$ cat config.mk
export PLATFORM = asap7
export DESIGN_NAME = bnn_result_collector
export DESIGN_NICKNAME = d
export VERILOG_FILES = /design/src/rtl/bnn_pkg.sv /design/src/rtl/bnn_result_buffer.sv /design/src/rtl/bnn_result_collector.sv
export SDC_FILE = /design/constraint.sdc
export NUM_CORES = 1
export LEC_CHECK = 0
export BUFFER_PORTS_ARGS = -buffer_cell BUFx3_ASAP7_75t_R
export CORE_UTILIZATION = 30
export CORNER = TC
export CTS_BUF_LIST = BUFx8_ASAP7_75t_R
export CTS_CLUSTER_DIAMETER = 40
export CTS_CLUSTER_SIZE = 30
export DETAILED_ROUTE_END_ITERATION = 12
export HOLD_SLACK_MARGIN = 15.0
export PLACE_DENSITY = 0.44
export SLEW_MARGIN = 20
export SYNTH_ARGS = -nofsm -noshare
export SYNTH_HDL_FRONTEND = slang
export SYNTH_SLANG_ARGS = --single-unit
export TNS_END_PERCENT = 100
$ cat constraint.sdc
# times in ps, capacitances in fF
create_clock -name clk -period 721 [get_ports clk]
set_input_delay 108.15 -clock clk [delete_from_list [all_inputs] [get_ports clk]]
set_output_delay 108.15 -clock clk [all_outputs]
set_load 1 [all_outputs]
$ cat src/rtl/bnn_pkg.sv
// rtl/bnn_pkg.sv - shared BNN pipeline types and defaults
package bnn_pkg;

   localparam int BNN_DATA_W = 8;

   typedef enum logic [1:0] {
      ST_IDLE    = 2'd0,
      ST_COLLECT = 2'd1,
      ST_DONE    = 2'd2
   } bnn_state_e;

endpackage

$ cat src/rtl/bnn_result_buffer.sv
// rtl/bnn_result_buffer.sv - result store, one write port, one registered read-before-write read port
module bnn_result_buffer
   import bnn_pkg::*;
#(
   parameter int DEPTH  = 16,
   parameter int DATA_W = BNN_DATA_W,
   parameter int ADDR_W = $clog2(DEPTH)
) (
   input  logic              clk,
   input  logic              rst,
   input  logic              wr_en,
   input  logic [ADDR_W-1:0] wr_addr,
   input  logic [DATA_W-1:0] wr_data,
   input  logic              rd_en,
   input  logic [ADDR_W-1:0] rd_addr,
   output logic [DATA_W-1:0] rd_data,
   output logic              rd_valid
);

   logic [DATA_W-1:0] mem_q [DEPTH];
   logic [DATA_W-1:0] mem_d [DEPTH];
   logic [DATA_W-1:0] rd_data_q, rd_data_d;
   logic              rd_valid_q, rd_valid_d;
   logic              rd_in_range;

   assign rd_in_range = (32'(rd_addr) < DEPTH);

   // next memory image and read response; reads see the pre-write contents
   always_comb begin
      mem_d      = mem_q;
      rd_data_d  = rd_data_q;
      rd_valid_d = rd_en;
      if (wr_en) begin
         mem_d[wr_addr] = wr_data;
      end
      if (rd_en) begin
         rd_data_d = rd_in_range ? mem_q[rd_addr] : '0;
      end
   end

   // storage is deliberately left uninitialised by reset; only the read port resets
   always_ff @(posedge clk) begin
      mem_q <= mem_d;
      if (rst) begin
         rd_data_q  <= '0;
         rd_valid_q <= 1'b0;
      end else begin
         rd_data_q  <= rd_data_d;
         rd_valid_q <= rd_valid_d;
      end
   end

   assign rd_data  = rd_data_q;
   assign rd_valid = rd_valid_q;

endmodule

$ cat src/rtl/bnn_result_collector.sv
// rtl/bnn_result_collector.sv - collects last-stage results, tracks running max, signals completion
module bnn_result_collector
   import bnn_pkg::*;
#(
   parameter int TOTAL_INPUTS = 16,
   parameter int DATA_W       = BNN_DATA_W,
   parameter int IDX_W        = $clog2(TOTAL_INPUTS)
) (
   input  logic              clk,
   input  logic              rst,
   input  logic              start,
   input  logic              valid_out3,
   input  logic [DATA_W-1:0] result_data,
   input  logic              rd_en,
   input  logic [IDX_W-1:0]  rd_addr,
   output logic [DATA_W-1:0] rd_data,
   output logic              rd_valid,
   output logic              busy,
   output logic              collect_done,
   output logic [IDX_W:0]    result_count,
   output logic [DATA_W-1:0] max_score,
   output logic [IDX_W-1:0]  max_index,
   output logic              overflow_err
);

   localparam logic [IDX_W:0] TOTAL_CNT = (IDX_W + 1)'(TOTAL_INPUTS);

   bnn_state_e        state_q, state_d;
   logic [IDX_W:0]    count_q, count_d;
   logic [IDX_W-1:0]  wr_ptr_q, wr_ptr_d;
   logic [DATA_W-1:0] max_score_q, max_score_d;
   logic [IDX_W-1:0]  max_index_q, max_index_d;
   logic              busy_q, busy_d;
   logic              done_q, done_d;
   logic              ovf_q, ovf_d;
   logic              buf_we;

   // run control: start always restarts, results only accepted while collecting
   always_comb begin
      state_d     = state_q;
      count_d     = count_q;
      wr_ptr_d    = wr_ptr_q;
      max_score_d = max_score_q;
      max_index_d = max_index_q;
      ovf_d       = ovf_q;
      buf_we      = 1'b0;
      if (start) begin
         state_d     = ST_COLLECT;
         count_d     = '0;
         wr_ptr_d    = '0;
         max_score_d = '0;
         max_index_d = '0;
         ovf_d       = 1'b0;
      end else begin
         case (state_q)
            ST_COLLECT: begin
               if (valid_out3) begin
                  buf_we  = 1'b1;
                  count_d = count_q + 1'b1;
                  // strict compare so a tie keeps the earlier index
                  if ((count_q == '0) || (result_data > max_score_q)) begin
                     max_score_d = result_data;
                     max_index_d = wr_ptr_q;
                  end
                  // pointer holds on the final accept so it never wraps inside a run
                  if (count_d == TOTAL_CNT) begin
                     state_d = ST_DONE;
                  end else begin
                     wr_ptr_d = wr_ptr_q + 1'b1;
                  end
               end
            end
            ST_DONE: begin
               if (valid_out3) begin
                  ovf_d = 1'b1;
               end
            end
            default: ;
         endcase
      end
      busy_d = (state_d == ST_COLLECT);
      done_d = (state_d == ST_DONE);
   end

   // state, counters and status flags
   always_ff @(posedge clk) begin
      if (rst) begin
         state_q     <= ST_IDLE;
         count_q     <= '0;
         wr_ptr_q    <= '0;
         max_score_q <= '0;
         max_index_q <= '0;
         busy_q      <= 1'b0;
         done_q      <= 1'b0;
         ovf_q       <= 1'b0;
      end else begin
         state_q     <= state_d;
         count_q     <= count_d;
         wr_ptr_q    <= wr_ptr_d;
         max_score_q <= max_score_d;
         max_index_q <= max_index_d;
         busy_q      <= busy_d;
         done_q      <= done_d;
         ovf_q       <= ovf_d;
      end
   end

   bnn_result_buffer #(
      .DEPTH  (TOTAL_INPUTS),
      .DATA_W (DATA_W),
      .ADDR_W (IDX_W)
   ) u_buffer (
      .clk      (clk),
      .rst      (rst),
      .wr_en    (buf_we),
      .wr_addr  (wr_ptr_q),
      .wr_data  (result_data),
      .rd_en    (rd_en),
      .rd_addr  (rd_addr),
      .rd_data  (rd_data),
      .rd_valid (rd_valid)
   );

   assign busy         = busy_q;
   assign collect_done = done_q;
   assign result_count = count_q;
   assign max_score    = max_score_q;
   assign max_index    = max_index_q;
   assign overflow_err = ovf_q;

endmodule

==> impl_results.html, run 1 <==
<table>
<tr><th>Metric</th><th>Value</th></tr>
<tr><th colspan="2">Outcome</th></tr>
<tr><td>Outcome</td><td>finished, final reports clean</td></tr>
<tr><th colspan="2">Synth</th></tr>
<tr><td>Top area cells in the synthesized netlist</td><td>DFFHQNx1_ASAP7_75t_R, NAND2x1_ASAP7_75t_R, OA21x2_ASAP7_75t_R</td></tr>
<tr><td>Cell count after synthesis</td><td>918</td></tr>
<tr><td>Sequential cell area fraction in the yosys report</td><td>41.1%</td></tr>
<tr><td>Mapped Avg Cell Area</td><td>0.126 µm²</td></tr>
<tr><td>Post-synthesis sequential element count</td><td>between 150 and 200</td></tr>
<tr><td>Post-synth top flop</td><td>DFFHQNx1_ASAP7_75t_R</td></tr>
<tr><td>Yosys Warn Count</td><td>1</td></tr>
<tr><td>Leading cell type by number of instances after synthesis</td><td>DFFHQNx1_ASAP7_75t_R</td></tr>
<tr><td>Cell taking the most area after synthesis</td><td>DFFHQNx1_ASAP7_75t_R</td></tr>
<tr><td>Synth Cell Area</td><td>116 µm²</td></tr>
<tr><td>Most used standard cells in the synthesized netlist</td><td>DFFHQNx1_ASAP7_75t_R, NAND2x1_ASAP7_75t_R, INVx1_ASAP7_75t_R</td></tr>
<tr><td>Post-Syn Nets</td><td>935</td></tr>
<tr><td>Top-area cell type share of the netlist area</td><td>around two fifths</td></tr>
<tr><td>Library cells used by synthesis</td><td>29</td></tr>
<tr><td>Async S/R FF share, synth</td><td>0%</td></tr>
<tr><th colspan="2">Detailed routing</th></tr>
<tr><td>Wire length after detailed routing</td><td>2580 µm</td></tr>
<tr><td>DRC violations left</td><td>0</td></tr>
<tr><td>Routed length per placed instance</td><td>around 2.4 µm</td></tr>
<tr><td>Iteration-0 DRC Markers</td><td>121</td></tr>
<tr><td>Vias per inst</td><td>7.13</td></tr>
<tr><td>Vias</td><td>7566</td></tr>
<tr><td>Routed length on M4</td><td>121 µm</td></tr>
<tr><td>M3 Routed Length</td><td>1170 µm</td></tr>
<tr><td>Remaining number of nets flagged by the antenna check after routing</td><td>0</td></tr>
<tr><td>Drt first pass iters</td><td>4</td></tr>
<tr><td>Wire length the detailed router placed on M2</td><td>1250 µm</td></tr>
<tr><th colspan="2">STA</th></tr>
<tr><td>Worst hold margin</td><td>57.7 ps</td></tr>
<tr><td>Unrepaired setup endpoints after global routing</td><td>no</td></tr>
<tr><td>Slew @ Worst Pin</td><td>a little over 200 ps</td></tr>
<tr><td>Post-route clock skew</td><td>5.44 ps</td></tr>
<tr><td>Ratio of final minimum period to clock period</td><td>around half</td></tr>
<tr><td>Setup TNS after final layout</td><td>0 ps</td></tr>
<tr><td>Final max-slew violation count</td><td>0</td></tr>
<tr><td>Setup violators final</td><td>0</td></tr>
<tr><td>Worst rel slew slack</td><td>37.0%</td></tr>
<tr><td>Final min period</td><td>365 ps</td></tr>
<tr><td>Achievable frequency</td><td>2740 MHz</td></tr>
<tr><td>Least setup slack across all paths after layout</td><td>356 ps</td></tr>
<tr><td>Final Hold Violating Endpoints</td><td>0</td></tr>
<tr><th colspan="2">CTS</th></tr>
<tr><td>Number of levels in the clock H-tree</td><td>4</td></tr>
<tr><td>Clock transition at the registers of the reported paths</td><td>between 15 and 20 ps</td></tr>
<tr><td>Maximum buffer depth of the clock tree</td><td>2</td></tr>
<tr><td>TritonCTS clock tree</td><td>done</td></tr>
<tr><td>Number of clock sinks</td><td>163</td></tr>
<tr><td>Number of resized instances in the post-cts repair step</td><td>0</td></tr>
<tr><td>Num CTS Buffers</td><td>17</td></tr>
<tr><td>Clock root buffer</td><td>BUFx8_ASAP7_75t_R</td></tr>
<tr><td>Setup fix buffers added after clock tree synthesis</td><td>0</td></tr>
<tr><td>Clock network latency to the later pin of the worst-skew pair</td><td>66 ps</td></tr>
<tr><td>Hold_buf cts</td><td>0</td></tr>
<tr><th colspan="2">Global route</th></tr>
<tr><td>Total grt overflow</td><td>0</td></tr>
<tr><td>Vias in the first global route</td><td>6661</td></tr>
<tr><td>Pin count of the biggest net entering global routing</td><td>90</td></tr>
<tr><td>Tot GR Track Use</td><td>6.77%</td></tr>
<tr><td>Wire length of the first global-routing pass</td><td>3820 µm</td></tr>
<tr><th colspan="2">Floorplan</th></tr>
<tr><td>Number of rows created at floorplan</td><td>72</td></tr>
<tr><td>Initial Utilization</td><td>30.4%</td></tr>
<tr><td>Core region area</td><td>380 µm²</td></tr>
<tr><td>Height of the chip</td><td>21.6 µm</td></tr>
<tr><td># IOs</td><td>46</td></tr>
<tr><td>Area of the die</td><td>468 µm²</td></tr>
<tr><td>Width of the chip</td><td>about 22 µm</td></tr>
<tr><th colspan="2">Pwr</th></tr>
<tr><td>Switching power total</td><td>between 0.1 and 0.15 mW</td></tr>
<tr><td>Part of the total power dissipated in the clock network</td><td>between 30% and 40%</td></tr>
<tr><td>Part of the power in combinational logic</td><td>10.7%</td></tr>
<tr><td>Lkg Pwr</td><td>approximately 110 nW</td></tr>
<tr><td>Sequential Power Share</td><td>a little over half</td></tr>
<tr><td>Switching share of power</td><td>25.0%</td></tr>
<tr><td>P per Cell Area</td><td>4420 nW/µm²</td></tr>
<tr><td>Internal power consumption</td><td>~0.41 mW</td></tr>
<tr><td>IR Drop Worst-Case VDD</td><td>between 1000 and 1500 µV</td></tr>
<tr><td>Overall power after layout</td><td>0.542 mW</td></tr>
<tr><th colspan="2">Setup path</th></tr>
<tr><td>Class of the most critical setup path</td><td>in2reg</td></tr>
<tr><td>Required time of the critical path</td><td>between 700 and 800 ps</td></tr>
<tr><td>Element type at the critical path start</td><td>input pin</td></tr>
<tr><td>Arrival @ worst endpoint</td><td>423 ps</td></tr>
<tr><td>Largest fanout on the critical path</td><td>33</td></tr>
<tr><td>Endpoint class of the critical path</td><td>register</td></tr>
<tr><th colspan="2">Placed design</th></tr>
<tr><td>IO Port Bufs</td><td>45</td></tr>
<tr><td>Global placer's final weighted congestion</td><td>0.528</td></tr>
<tr><td>Placed wire-length estimate</td><td>around 1600 µm</td></tr>
<tr><td>Number of cells after detailed placement</td><td>~1000</td></tr>
<tr><td>Placement-stage worst setup slack</td><td>287 ps</td></tr>
<tr><th colspan="2">Final layout</th></tr>
<tr><td>Number of nets at the end of the flow</td><td>921</td></tr>
<tr><td>Number of non-filler instances in the completed layout</td><td>1061</td></tr>
<tr><td>Fraction of layout instances using a drive strength above 1</td><td>30.5%</td></tr>
<tr><td>Antenna diode count</td><td>0</td></tr>
<tr><td>Area growth from synthesis to layout</td><td>6.12%</td></tr>
<tr><th colspan="2">Flow run</th></tr>
<tr><td>Max_cap viols</td><td>0</td></tr>
<tr><th colspan="2">Hold path</th></tr>
<tr><td>Path class of the lowest-slack min-delay path</td><td>in2reg</td></tr>
</table>
layout by cell type (no fill, tap or decap), drive strengths merged:
| cell type | synthesis | routed |
|---|---|---|
| MAJ | 2 | 2 |
| AND2 | 10 | 10 |
| NOR3 | 1 | 1 |
| OAI21 | 2 | 2 |
| OR5 | 6 | 6 |
| OR3 | 39 | 39 |
| AO21 | 43 | 43 |
| INV | 113 | 125 |
| AND3 | 37 | 37 |
| AOI22 | 1 | 1 |
| AO221 | 2 | 2 |
| XNOR2 | 12 | 12 |
| BUF | 81 | 68 |
| AOI221 | 12 | 12 |
| AOI211 | 2 | 2 |
| AND5 | 3 | 3 |
| AOI21 | 2 | 2 |
| OR4 | 3 | 3 |
| OR2 | 8 | 8 |
| DFFHQN | 163 | 163 |
| OA21 | 99 | 99 |
| OA31 | 8 | 8 |
| NOR2 | 44 | 44 |
| NAND2 | 161 | 161 |
| OA211 | 64 | 64 |
registers in the layout, summed over array words and instances (netlist names), 2 cells and up:
| signal | count |
|---|---|
| max_index | 4 |
| max_score | 8 |
| result_count | 5 |
| state_q | 2 |
| u_buffer.mem_q | 128 |
| u_buffer.rd_data | 8 |
| wr_ptr_q | 4 |
power groups by stage:
stage | Combinational [mW] | Sequential [mW] | Clock [mW]
floorplan | 0.0489 | 0.293 | 0
global placement | 0.0576 | 0.294 | 0
detailed placement | 0.0575 | 0.294 | 0
CTS | 0.0576 | 0.285 | 0.203
global route | 0.0619 | 0.285 | 0.211
finish | 0.0583 | 0.285 | 0.199
layout make-up:
type | instances | area, µm²
clock buffer | 20 | 3.50
clock inverter | 12 | 0.787
fill | 1827 | 257
inverter | 113 | 4.94
multi-input combinational | 561 | 56.7
sequential | 163 | 47.5
tap | 144 | 4.20
timing repair buffer | 48 | 4.97
worst max-delay path, cell delays in order:
cell and delay (ps):
BUFx3_ASAP7_75t_R 41, INVx1_ASAP7_75t_R 96, OA211x2_ASAP7_75t_R 84, OR3x1_ASAP7_75t_R 31
AND3x1_ASAP7_75t_R 23, OA31x2_ASAP7_75t_R 26
layer usage:
metal  up-vias  share of wire [%]  GRT usage, %
M7           -                  0             0
M6           0                  0             0
M5           0                1.4          1.30
M4          34                4.7          1.77
M3         238                 46          12.6
M2        4302                 48          17.5
M1        2992                  -             -
kinds of logic after synthesis:
group	count (synthesis)	synth area share, %
adders and majority gates	2	0.227
xor gates and xnor gates	12	1.68
and+or+nand+nor	312	24.0
DFF	163	41.1
AOI/OAI and AO/OA	235	23.2
buffers and inverters	194	9.81
metrics by stage:
stage | instance area (µm²) | utilization [%]
CTS | 122 | 32.0
detailed placement | 117 | 30.9
global placement | 117 | 30.9
finish | 123 | 32.3
global route | 123 | 32.3
floorplan | 116 | -
path summary, 6_finish.rpt:
| path | startpoint | to | slack, ps | cells after the start |
|---|---|---|---|---|
| worst max-delay path | rd_addr[0] | u_buffer.rd_data[3] | 356 | 6 |
| worst min-delay path | rst | state_q[0] | 58 | 2 |
| worst max register to register | state_q[1] | u_buffer.mem_q[5] | 407 | 5 |
| worst min register to register | max_index[1] | max_index[1] | 61 | 1 |
Power figures use the tool's default switching activity.
==> run 2: changes to the inputs <==
- ABC_AREA: unset -> 1
- clock period: 721 -> 340 ps (I/O delays scaled with it)
==> run 2 against run 1 <==
  * Register-to-register slack got worse by 340 ps
  * Count of clock-buffer cells in the layout shrank 3
  * Area after synthesis is 0.56% lower
  * Largest power group unchanged
  * Final area is 0.77% higher
  * Die area decreased by 0.51%
  * First-iteration DRC count rose by 1.7%
  * Core utilization up 0.34 points
  * Power rose by 110%
  * Setup slack got worse by 290 ps
  * Non-clock buffer count increased by 15
  * Highest routed layer unchanged
  * Sequential share of layout area decreased by 0.30 points
  * Critical path type is now reg2reg
  * Worst hold slack lost 33 ps
==> impl_results.html, run 2 <==
<table>
<tr><th>Metric</th><th>Value</th></tr>
<tr><th colspan="2">Outcome</th></tr>
<tr><td>Outcome</td><td>finished, final reports clean</td></tr>
<tr><th colspan="2">Synth</th></tr>
<tr><td>Yosys Warn Count</td><td>1 (unchanged)</td></tr>
<tr><td>Sequential cell area fraction in the yosys report</td><td>41.4% (+0.23 points)</td></tr>
<tr><td>Library cells used by synthesis</td><td>33 (+14%)</td></tr>
<tr><td>Mapped Avg Cell Area</td><td>0.130 µm² (+3.2%)</td></tr>
<tr><td>Top area cells in the synthesized netlist</td><td>DFFHQNx1_ASAP7_75t_R, AO21x1_ASAP7_75t_R, NAND2x1_ASAP7_75t_R</td></tr>
<tr><td>Post-synth top flop</td><td>DFFHQNx1_ASAP7_75t_R</td></tr>
<tr><td>Most used standard cells in the synthesized netlist</td><td>AO21x1_ASAP7_75t_R, DFFHQNx1_ASAP7_75t_R, NAND2x1_ASAP7_75t_R</td></tr>
<tr><td>Cell count after synthesis</td><td>885 (-3.6%)</td></tr>
<tr><td>Post-synthesis sequential element count</td><td>163 (unchanged)</td></tr>
<tr><td>Post-Syn Nets</td><td>902 (-3.5%)</td></tr>
<tr><td>Synth Cell Area</td><td>115 µm² (-0.56%)</td></tr>
<tr><td>Top-area cell type share of the netlist area</td><td>41.4% (+0.23 points)</td></tr>
<tr><td>Cell taking the most area after synthesis</td><td>DFFHQNx1_ASAP7_75t_R</td></tr>
<tr><td>Leading cell type by number of instances after synthesis</td><td>AO21x1_ASAP7_75t_R</td></tr>
<tr><td>Async S/R FF share, synth</td><td>0% (unchanged)</td></tr>
<tr><th colspan="2">Global route</th></tr>
<tr><td>Vias in the first global route</td><td>6763 (+1.5%)</td></tr>
<tr><td>Pin count of the biggest net entering global routing</td><td>65 (-28%)</td></tr>
<tr><td>Total grt overflow</td><td>0 (unchanged)</td></tr>
<tr><td>Tot GR Track Use</td><td>6.85% (+0.080 points)</td></tr>
<tr><td>Wire length of the first global-routing pass</td><td>3850 µm (+0.78%)</td></tr>
<tr><th colspan="2">Floorplan</th></tr>
<tr><td>Number of rows created at floorplan</td><td>72 (unchanged)</td></tr>
<tr><td>Area of the die</td><td>465 µm² (-0.51%)</td></tr>
<tr><td>Width of the chip</td><td>21.6 µm (-0.25%)</td></tr>
<tr><td>Initial Utilization</td><td>30.3% (-0.085 points)</td></tr>
<tr><td># IOs</td><td>46 (unchanged)</td></tr>
<tr><td>Core region area</td><td>379 µm² (-0.28%)</td></tr>
<tr><td>Height of the chip</td><td>21.6 µm (-0.25%)</td></tr>
<tr><th colspan="2">Detailed routing</th></tr>
<tr><td>Remaining number of nets flagged by the antenna check after routing</td><td>0 (unchanged)</td></tr>
<tr><td>Topmost layer with routed signal wires</td><td>M5</td></tr>
<tr><td>M3 Routed Length</td><td>1150 µm (-2.3%)</td></tr>
<tr><td>Drt first pass iters</td><td>4 (unchanged)</td></tr>
<tr><td>Iteration-0 DRC Markers</td><td>123 (+1.7%)</td></tr>
<tr><td>Routed length per placed instance</td><td>2.41 µm (-0.78%)</td></tr>
<tr><td>Wire length the detailed router placed on M2</td><td>1260 µm (+1.3%)</td></tr>
<tr><td>Routed length on M4</td><td>104 µm (-14%)</td></tr>
<tr><td>Wire length after detailed routing</td><td>2560 µm (-0.78%)</td></tr>
<tr><td>DRC violations left</td><td>0 (unchanged)</td></tr>
<tr><td>Vias per inst</td><td>7.00 (-1.9%)</td></tr>
<tr><td>Vias</td><td>7425 (-1.9%)</td></tr>
<tr><th colspan="2">Setup path</th></tr>
<tr><td>Reg2Reg Depth</td><td>6 (+1)</td></tr>
<tr><td>Arrival @ worst endpoint</td><td>323 ps (-100 ps)</td></tr>
<tr><td>Required time of the critical path</td><td>391 ps (-388 ps)</td></tr>
<tr><td>Worst setup path endpoint</td><td>u_buffer.mem_q[32]</td></tr>
<tr><td>Reg2reg setup slack</td><td>68 ps (-339 ps)</td></tr>
<tr><td>Endpoint class of the critical path</td><td>register</td></tr>
<tr><td>Element type at the critical path start</td><td>register</td></tr>
<tr><td>Worst setup path startpoint</td><td>state_q[1]</td></tr>
<tr><td>Class of the most critical setup path</td><td>reg2reg</td></tr>
<tr><td>Endpoint of the most critical register-to-register path</td><td>u_buffer.mem_q[32]</td></tr>
<tr><td>Largest fanout on the critical path</td><td>16 (-52%)</td></tr>
<tr><td>Reg-to-reg startpoint</td><td>state_q[1]</td></tr>
<tr><th colspan="2">Final layout</th></tr>
<tr><td>Fraction of layout instances using a drive strength above 1</td><td>31.5% (+0.98 points)</td></tr>
<tr><td>Antenna diode count</td><td>0 (unchanged)</td></tr>
<tr><td>Number of nets at the end of the flow</td><td>924 (+0.33%)</td></tr>
<tr><td>Number of inserted filler cells in the final layout</td><td>1842 (+0.82%)</td></tr>
<tr><td>Area occupied by multi-input gates</td><td>59.4 µm² (+4.8%)</td></tr>
<tr><td>Commonest cells after routing, fill and taps aside</td><td>AO21x1_ASAP7_75t_R, DFFHQNx1_ASAP7_75t_R, NAND2x1_ASAP7_75t_R</td></tr>
<tr><td>Flip-flop count of the largest register, all copies and words added</td><td>128 (unchanged)</td></tr>
<tr><td>Most common cell after layout, fill and taps aside</td><td>AO21x1_ASAP7_75t_R</td></tr>
<tr><td>Register with the highest flop count</td><td>u_buffer.mem_q</td></tr>
<tr><td>Share of the core filled with cells in the final layout</td><td>32.6% (+0.34 points)</td></tr>
<tr><td>Reg area</td><td>47.5 µm² (unchanged)</td></tr>
<tr><td>Area growth from synthesis to layout</td><td>7.54%</td></tr>
<tr><th colspan="2">Placed design</th></tr>
<tr><td>Global placer's final weighted congestion</td><td>0.541 (+2.5%)</td></tr>
<tr><td>IO Port Bufs</td><td>45 (unchanged)</td></tr>
<tr><td>Placed wire-length estimate</td><td>1650 µm (+2.0%)</td></tr>
<tr><th colspan="2">CTS</th></tr>
<tr><td>Number of clock sinks</td><td>163 (unchanged)</td></tr>
<tr><td>Number of levels in the clock H-tree</td><td>4 (unchanged)</td></tr>
<tr><td>Setup fix buffers added after clock tree synthesis</td><td>0 (unchanged)</td></tr>
<tr><td>Num CTS Buffers</td><td>17 (unchanged)</td></tr>
<tr><td>Number of resized instances in the post-cts repair step</td><td>0 (unchanged)</td></tr>
<tr><td>TritonCTS clock tree</td><td>done</td></tr>
<tr><td>Clock root buffer</td><td>BUFx8_ASAP7_75t_R</td></tr>
<tr><td>Maximum buffer depth of the clock tree</td><td>2 (unchanged)</td></tr>
<tr><td>Clock transition at the registers of the reported paths</td><td>19 ps (about the same)</td></tr>
<tr><td>Clock network latency to the later pin of the worst-skew pair</td><td>65 ps (about the same)</td></tr>
<tr><th colspan="2">Hold path</th></tr>
<tr><td>Path class of the lowest-slack min-delay path</td><td>in2reg</td></tr>
<tr><th colspan="2">STA</th></tr>
<tr><td>Final Hold Violating Endpoints</td><td>0 (unchanged)</td></tr>
<tr><td>Setup violators final</td><td>0 (unchanged)</td></tr>
<tr><td>Worst rel slew slack</td><td>46.6% (+9.7 points)</td></tr>
<tr><td>Final min period</td><td>272 ps</td></tr>
<tr><td>Final max-slew violation count</td><td>0 (unchanged)</td></tr>
<tr><td>Setup TNS after final layout</td><td>0 ps (unchanged)</td></tr>
<tr><td>Post-route clock skew</td><td>4.17 ps (-1.27 ps)</td></tr>
<tr><td>Achievable frequency</td><td>3680 MHz</td></tr>
<tr><td>Ratio of final minimum period to clock period</td><td>79.9%</td></tr>
<tr><td>Unrepaired setup endpoints after global routing</td><td>no</td></tr>
<tr><td>Slew @ Worst Pin</td><td>171 ps (-31.0 ps)</td></tr>
<tr><th colspan="2">Pwr</th></tr>
<tr><td>IR Drop Worst-Case VDD</td><td>2400 µV (+61%)</td></tr>
<tr><td>Lkg Pwr</td><td>116 nW (+3.1%)</td></tr>
<tr><td>P per Cell Area</td><td>9150 nW/µm² (+110%)</td></tr>
<tr><th colspan="2">Flow run</th></tr>
<tr><td>Max_cap viols</td><td>0 (unchanged)</td></tr>
</table>
==> run 2: changes by cell type after synthesis, moves of 13 or more <==
cell,before,now
INVx1_ASAP7_75t_R,113,56
NOR2x2_ASAP7_75t_R,0,13
AND3x1_ASAP7_75t_R,37,15
OAI21x1_ASAP7_75t_R,2,17
OA211x2_ASAP7_75t_R,64,0
AO21x1_ASAP7_75t_R,42,167
NOR2x1_ASAP7_75t_R,44,24
OR3x1_ASAP7_75t_R,39,3
OA21x2_ASAP7_75t_R,99,130
NAND2x2_ASAP7_75t_R,0,16
AOI21x1_ASAP7_75t_R,2,21
BUFx2_ASAP7_75t_R,68,33
==> run 2: cell families after synthesis <==
group           synth area share, %
compound gates                 28.5
flops                          41.4
buf+inv                        6.92
xor+xnor                       1.14
simple gates                   22.0
fa+ha+maj                     0.114
==> run 2: report_power, final <==
part	switching, mW	internal, mW	total (mW)
clock network	0.210	0.181	0.391
logic	0.0737	0.0664	0.140
registers	0.0105	0.589	0.599
==> run 2: layout make-up <==
class	count	share of cell area [%]
Clock inverter	12	0.673
Sequential cell	163	38.5
Multi-Input combinational cell	602	48.1
Timing Repair Buffer	63	4.73
Inverter	60	2.23
Clock buffer	17	2.41
Tap cell	144	3.40
==> run 2: worst min-delay path by stage <==
stage	end	start	cells past startpoint	slack (ps)
final	u_buffer.rd_data[7]	rd_addr[3]	4	24
after global routing	u_buffer.rd_data[6]	rd_addr[3]	4	22
after CTS	u_buffer.rd_data[6]	rd_addr[3]	4	22
after detailed placement	u_buffer.mem_q[60]	u_buffer.mem_q[60]	2	65
after global placement	u_buffer.mem_q[125]	u_buffer.mem_q[125]	2	65
after floorplan	u_buffer.mem_q[120]	u_buffer.mem_q[120]	2	63
==> run 2: repair_timing <==
action,in CTS,in global routing
endpoints found under the setup margin,0,0
hold buffers,1,0
endpoints found under the hold margin,1,0
==> run 2: critical path, stage by stage (launching register included) <==
cell	delay, ps
DFFHQNx1_ASAP7_75t_R	60
AND2x2_ASAP7_75t_R	27
AND3x2_ASAP7_75t_R	38
AND3x4_ASAP7_75t_R	40
NAND2x2_ASAP7_75t_R	35
NAND2x1_ASAP7_75t_R	23
OA21x2_ASAP7_75t_R	24
==> run 2: stage by stage <==
| stage | hold slack, ps | power, mW | setup slack [ps] | instances | area [µm²] |
|---|---|---|---|---|---|
| 4_1_cts | 21.8 | 1.14 | 67.6 | 1061 | 124 |
| 6_report | 24.2 | 1.13 | 68.3 | 1061 | 124 |
| 3_3_place_gp | 64.7 | 0.760 | 45.1 | 1031 | 120 |
| 5_1_grt | 22.3 | 1.16 | 54.7 | 1061 | 124 |
| 2_1_floorplan | 63.4 | 0.734 | 78.1 | 885 | 115 |
| 3_5_place_dp | 64.6 | 0.760 | 43.2 | 1031 | 120 |
==> run 2: layer usage <==
| metal | vias to the layer above | GRT usage [%] |
|---|---|---|
| M3 | 199 | 12.6 |
| M5 | 0 | 1.38 |
| M7 | - | 0 |
| M2 | 4217 | 18.0 |
| M1 | 2959 | - |
| M4 | 50 | 1.54 |
| M6 | 0 | 0 |
==> run 3: changes to the inputs <==
- PLACE_DENSITY: 0.44 -> 0.46
- clock period: 340 -> 230 ps (I/O delays scaled with it)
==> run 3 against run 2 <==
  * Fmax increased by 3.2%
  * Clock power increased by 53%
  * Largest power group unchanged
  * Register-to-register slack got worse by 100 ps
  * Final area increased by 9.1%
  * Die area unchanged
  * Setup slack got worse by 100 ps
  * Wire length increased by 13%
  * Sequential cell count unchanged
  * Highest routed layer unchanged
  * The run now ends with negative setup slack unresolved
  * Clock skew increased by 1.9 ps
==> impl_results.html, run 3 (synthesized netlist as in run 2, its figures left out) <==
<table>
<tr><th>Metric</th><th>Value</th></tr>
<tr><th colspan="2">Setup path</th></tr>
<tr><td>Crit-path most repeated cell</td><td>NOR2x1_ASAP7_75t_R</td></tr>
<tr><td>Worst setup path startpoint</td><td>max_score[7]</td></tr>
<tr><td>Top delay family on crit path</td><td>simple AND/OR/NAND/NOR gates</td></tr>
<tr><td>Element type at the critical path start</td><td>register</td></tr>
<tr><td>Endpoint class of the critical path</td><td>register</td></tr>
<tr><td>Endpoint of the most critical register-to-register path</td><td>max_score[5]</td></tr>
<tr><td>Reg2reg setup slack</td><td>-33 ps (-101 ps)</td></tr>
<tr><td>Reg-to-reg startpoint</td><td>max_score[7]</td></tr>
<tr><td>Largest fanout on the critical path</td><td>14 (-2)</td></tr>
<tr><td>CP Cell Sequence</td><td>XNOR2x1, NOR2x1, NAND3x1, NOR2x1, OAI21x1, AOI21x1, BUFx6f, AND2x4, NOR2x2</td></tr>
<tr><td>Crit path max-delay cell type</td><td>DFFHQNx1_ASAP7_75t_R</td></tr>
<tr><td>Class of the most critical setup path</td><td>reg2reg</td></tr>
<tr><td>Reg2Reg Depth</td><td>9 (+3)</td></tr>
<tr><td>Required time of the critical path</td><td>281 ps (-110 ps)</td></tr>
<tr><td>Buffers and inverters on the worst path</td><td>1 (+1)</td></tr>
<tr><td>Arrival @ worst endpoint</td><td>314 ps (-8 ps)</td></tr>
<tr><td>CP max stage delay</td><td>66 ps (+6 ps)</td></tr>
<tr><th colspan="2">Detailed routing</th></tr>
<tr><td>Wire length after detailed routing</td><td>2890 µm (+13%)</td></tr>
<tr><td>Routed length on M4</td><td>145 µm (+39%)</td></tr>
<tr><td>Wire length the detailed router placed on M2</td><td>1340 µm (+6.3%)</td></tr>
<tr><td>Drt first pass iters</td><td>4 (unchanged)</td></tr>
<tr><td>M3 Routed Length</td><td>1370 µm (+19%)</td></tr>
<tr><td>Routed length per placed instance</td><td>2.52 µm (+4.4%)</td></tr>
<tr><td>Vias</td><td>8056 (+8.5%)</td></tr>
<tr><td>Iteration-0 DRC Markers</td><td>146 (+19%)</td></tr>
<tr><td>Remaining number of nets flagged by the antenna check after routing</td><td>0 (unchanged)</td></tr>
<tr><td>Vias per inst</td><td>7.01 (+0.19%)</td></tr>
<tr><td>DRC violations left</td><td>0 (unchanged)</td></tr>
<tr><th colspan="2">Final layout</th></tr>
<tr><td>Number of inserted filler cells in the final layout</td><td>1871 (+1.6%)</td></tr>
<tr><td>Register with the highest flop count</td><td>u_buffer.mem_q</td></tr>
<tr><td>Most common cell after layout, fill and taps aside</td><td>AO21x1_ASAP7_75t_R</td></tr>
<tr><td>Commonest cells after routing, fill and taps aside</td><td>AO21x1_ASAP7_75t_R, DFFHQNx1_ASAP7_75t_R, NAND2x1_ASAP7_75t_R</td></tr>
<tr><td>Number of non-filler instances in the completed layout</td><td>1149 (+8.3%)</td></tr>
<tr><td>Area growth from synthesis to layout</td><td>17.3%</td></tr>
<tr><td>Fraction of layout instances using a drive strength above 1</td><td>38.3% (+6.8 points)</td></tr>
<tr><td>Antenna diode count</td><td>0 (unchanged)</td></tr>
<tr><td>Area occupied by multi-input gates</td><td>62.4 µm² (+5.0%)</td></tr>
<tr><td>Reg area</td><td>47.5 µm² (about the same)</td></tr>
<tr><td>Flip-flop count of the largest register, all copies and words added</td><td>128 (unchanged)</td></tr>
<tr><td>Number of nets at the end of the flow</td><td>1011 (+9.4%)</td></tr>
<tr><td>Post-route cell area</td><td>135 µm² (+9.1%)</td></tr>
<tr><th colspan="2">Pwr</th></tr>
<tr><td>Sequential Power Share</td><td>51.5% (-1.5 points)</td></tr>
<tr><td>P per Cell Area</td><td>12700 nW/µm² (+39%)</td></tr>
<tr><td>Internal power consumption</td><td>1.27 mW (+52%)</td></tr>
<tr><td>Part of the power in combinational logic</td><td>13.6% (+1.2 points)</td></tr>
<tr><td>Overall power after layout</td><td>1.72 mW (+52%)</td></tr>
<tr><td>IR Drop Worst-Case VDD</td><td>4120 µV (+72%)</td></tr>
<tr><td>Switching share of power</td><td>26.1% (+0.10 points)</td></tr>
<tr><td>Lkg Pwr</td><td>135 nW (+17%)</td></tr>
<tr><td>Switching power total</td><td>0.448 mW (+52%)</td></tr>
<tr><td>Part of the total power dissipated in the clock network</td><td>34.9% (+0.3 points)</td></tr>
<tr><th colspan="2">Global route</th></tr>
<tr><td>Global-route M4 utilization</td><td>1.50% (-0.042 points)</td></tr>
<tr><td>Most utilized layer in the global route result</td><td>M2</td></tr>
<tr><td>Total grt overflow</td><td>0 (unchanged)</td></tr>
<tr><td>Wire length of the first global-routing pass</td><td>4330 µm (+12%)</td></tr>
<tr><td>M3 layer usage reported by global route</td><td>15.1% (+2.4 points)</td></tr>
<tr><td>Pin count of the biggest net entering global routing</td><td>33 (-49%)</td></tr>
<tr><td>Fraction of M2 tracks used by global routing</td><td>19.7% (+1.7 points)</td></tr>
<tr><td>Vias in the first global route</td><td>7381 (+9.1%)</td></tr>
<tr><td>Tot GR Track Use</td><td>7.70% (+0.85 points)</td></tr>
<tr><th colspan="2">CTS</th></tr>
<tr><td>Maximum buffer depth of the clock tree</td><td>2 (unchanged)</td></tr>
<tr><td>Clock transition at the registers of the reported paths</td><td>19 ps (about the same)</td></tr>
<tr><td>Clock root buffer</td><td>BUFx8_ASAP7_75t_R</td></tr>
<tr><td>Clock network latency to the later pin of the worst-skew pair</td><td>65 ps (about the same)</td></tr>
<tr><td>TritonCTS clock tree</td><td>done</td></tr>
<tr><td>Number of levels in the clock H-tree</td><td>4 (unchanged)</td></tr>
<tr><td>Number of clock sinks</td><td>163 (unchanged)</td></tr>
<tr><td>Num CTS Buffers</td><td>17 (unchanged)</td></tr>
<tr><th colspan="2">Placed design</th></tr>
<tr><td>Global placer's final weighted congestion</td><td>0.532 (-1.6%)</td></tr>
<tr><td>Placed wire-length estimate</td><td>1730 µm (+4.7%)</td></tr>
<tr><td>IO Port Bufs</td><td>45 (unchanged)</td></tr>
<tr><td>Placement-stage worst setup slack</td><td>-35.2 ps (-78.4 ps)</td></tr>
<tr><td>Number of cells after detailed placement</td><td>1075 (+4.3%)</td></tr>
<tr><td>Placed Instance Area</td><td>124 µm² (+3.9%)</td></tr>
<tr><th colspan="2">Outcome</th></tr>
<tr><td>Failing checks</td><td>negative setup slack</td></tr>
<tr><td>Outcome</td><td>finished, violations left</td></tr>
<tr><th colspan="2">Floorplan</th></tr>
<tr><td>Core region area</td><td>379 µm² (unchanged)</td></tr>
<tr><td>Area of the die</td><td>465 µm² (unchanged)</td></tr>
<tr><td>Height of the chip</td><td>21.6 µm (unchanged)</td></tr>
<tr><td># IOs</td><td>46 (unchanged)</td></tr>
<tr><td>Width of the chip</td><td>21.6 µm (unchanged)</td></tr>
<tr><td>Number of rows created at floorplan</td><td>72 (unchanged)</td></tr>
<tr><td>Initial Utilization</td><td>30.3% (unchanged)</td></tr>
<tr><th colspan="2">Hold path</th></tr>
<tr><td>Min-Delay Endpoint</td><td>u_buffer.mem_q[97]</td></tr>
<tr><td>Path class of the lowest-slack min-delay path</td><td>in2reg</td></tr>
<tr><td>Critical hold path startpoint</td><td>result_data[1]</td></tr>
<tr><td>Hold path cells</td><td>3 (-1)</td></tr>
<tr><th colspan="2">STA</th></tr>
<tr><td>Unrepaired setup endpoints after global routing</td><td>yes</td></tr>
<tr><td>Achievable frequency</td><td>3800 MHz (+3.2%)</td></tr>
<tr><td>Ratio of final minimum period to clock period</td><td>114% (+35 points)</td></tr>
<tr><td>Final Hold Violating Endpoints</td><td>0 (unchanged)</td></tr>
<tr><td>Worst rel slew slack</td><td>75.4% (+29 points)</td></tr>
<tr><td>Least setup slack across all paths after layout</td><td>-33.2 ps (-101 ps)</td></tr>
<tr><td>Post-route clock skew</td><td>6.05 ps (+1.87 ps)</td></tr>
<tr><td>Slew @ Worst Pin</td><td>78.7 ps (-92.0 ps)</td></tr>
<tr><td>Setup violators final</td><td>137 (+137)</td></tr>
<tr><td>Final min period</td><td>263 ps (-8.52 ps)</td></tr>
<tr><td>Final max-slew violation count</td><td>0 (unchanged)</td></tr>
<tr><td>Setup TNS after final layout</td><td>-1645 ps (-1645 ps)</td></tr>
<tr><th colspan="2">Flow run</th></tr>
<tr><td>Max_cap viols</td><td>0 (unchanged)</td></tr>
</table>
[run 3: cell types whose count changed in the layout (fill, tap and decap cells not counted), moves of 2 or more]
cell	before	now
NAND2x2_ASAP7_75t_R	16	33
AND2x2_ASAP7_75t_R	11	6
BUFx3_ASAP7_75t_R	56	91
AND2x4_ASAP7_75t_R	8	13
INVx1_ASAP7_75t_R	55	53
BUFx2_ASAP7_75t_R	1	6
AND3x4_ASAP7_75t_R	4	6
BUFx6f_ASAP7_75t_R	6	36
[run 3: cell type report]
class	instances	share of cell area (%)
Multi-Input combinational cell	618	46.3
Sequential cell	163	35.3
Timing Repair Buffer	134	10.3
Tap cell	144	3.11
Clock buffer	18	2.34
Inverter	60	2.10
Clock inverter	12	0.616
[run 3: what timing repair did]
action | CTS | global route
endpoints found under the setup margin | 147 | 145
pin swaps | 26 | 13
setup buffers | 19 | 4
endpoints found under the hold margin | 13 | 0
gates cloned | 16 | 0
hold buffers | 6 | 0
gates resized for setup | 44 | 15
[run 3: power groups by stage]
stage | Sequential, mW | Clock, mW | Combinational (mW)
2_1_floorplan | 0.913 | 0 | 0.173
3_3_place_gp | 0.915 | 0 | 0.225
3_5_place_dp | 0.914 | 0 | 0.225
4_1_cts | 0.886 | 0.606 | 0.234
5_1_grt | 0.884 | 0.631 | 0.246
6_report | 0.885 | 0.598 | 0.233
[run 3: worst max path at each step]
stage	to	slack (ps)	cells after the start
4_1_cts	max_score[5]	-32	9
3_5_place_dp	max_score[5]	-35	9
3_3_place_gp	max_score[5]	-32	9
2_1_floorplan	max_index[2]	-32	9
5_1_grt	max_score[5]	-45	9
6_report	max_score[5]	-33	9
[run 3: worst min-delay path, cell delays in order]
cell and delay [ps]:
BUFx3_ASAP7_75t_R 17, BUFx3_ASAP7_75t_R 22, OA21x2_ASAP7_75t_R 24
[run 3: per-layer routing]
metal	vias up	share of wire (%)
M1	3150	-
M2	4605	46
M3	251	47
M4	50	5.0
M5	0	1.3
M6	0	0
M7	-	0
[run 3: per-stage QoR]
stage          util [%]  hold WS, ps
3_5_place_dp       32.8         64.4
6_report           35.6         20.6
5_1_grt            35.6         17.1
4_1_cts            35.3         17.8
3_3_place_gp       32.8         64.3
2_1_floorplan         -         53.9
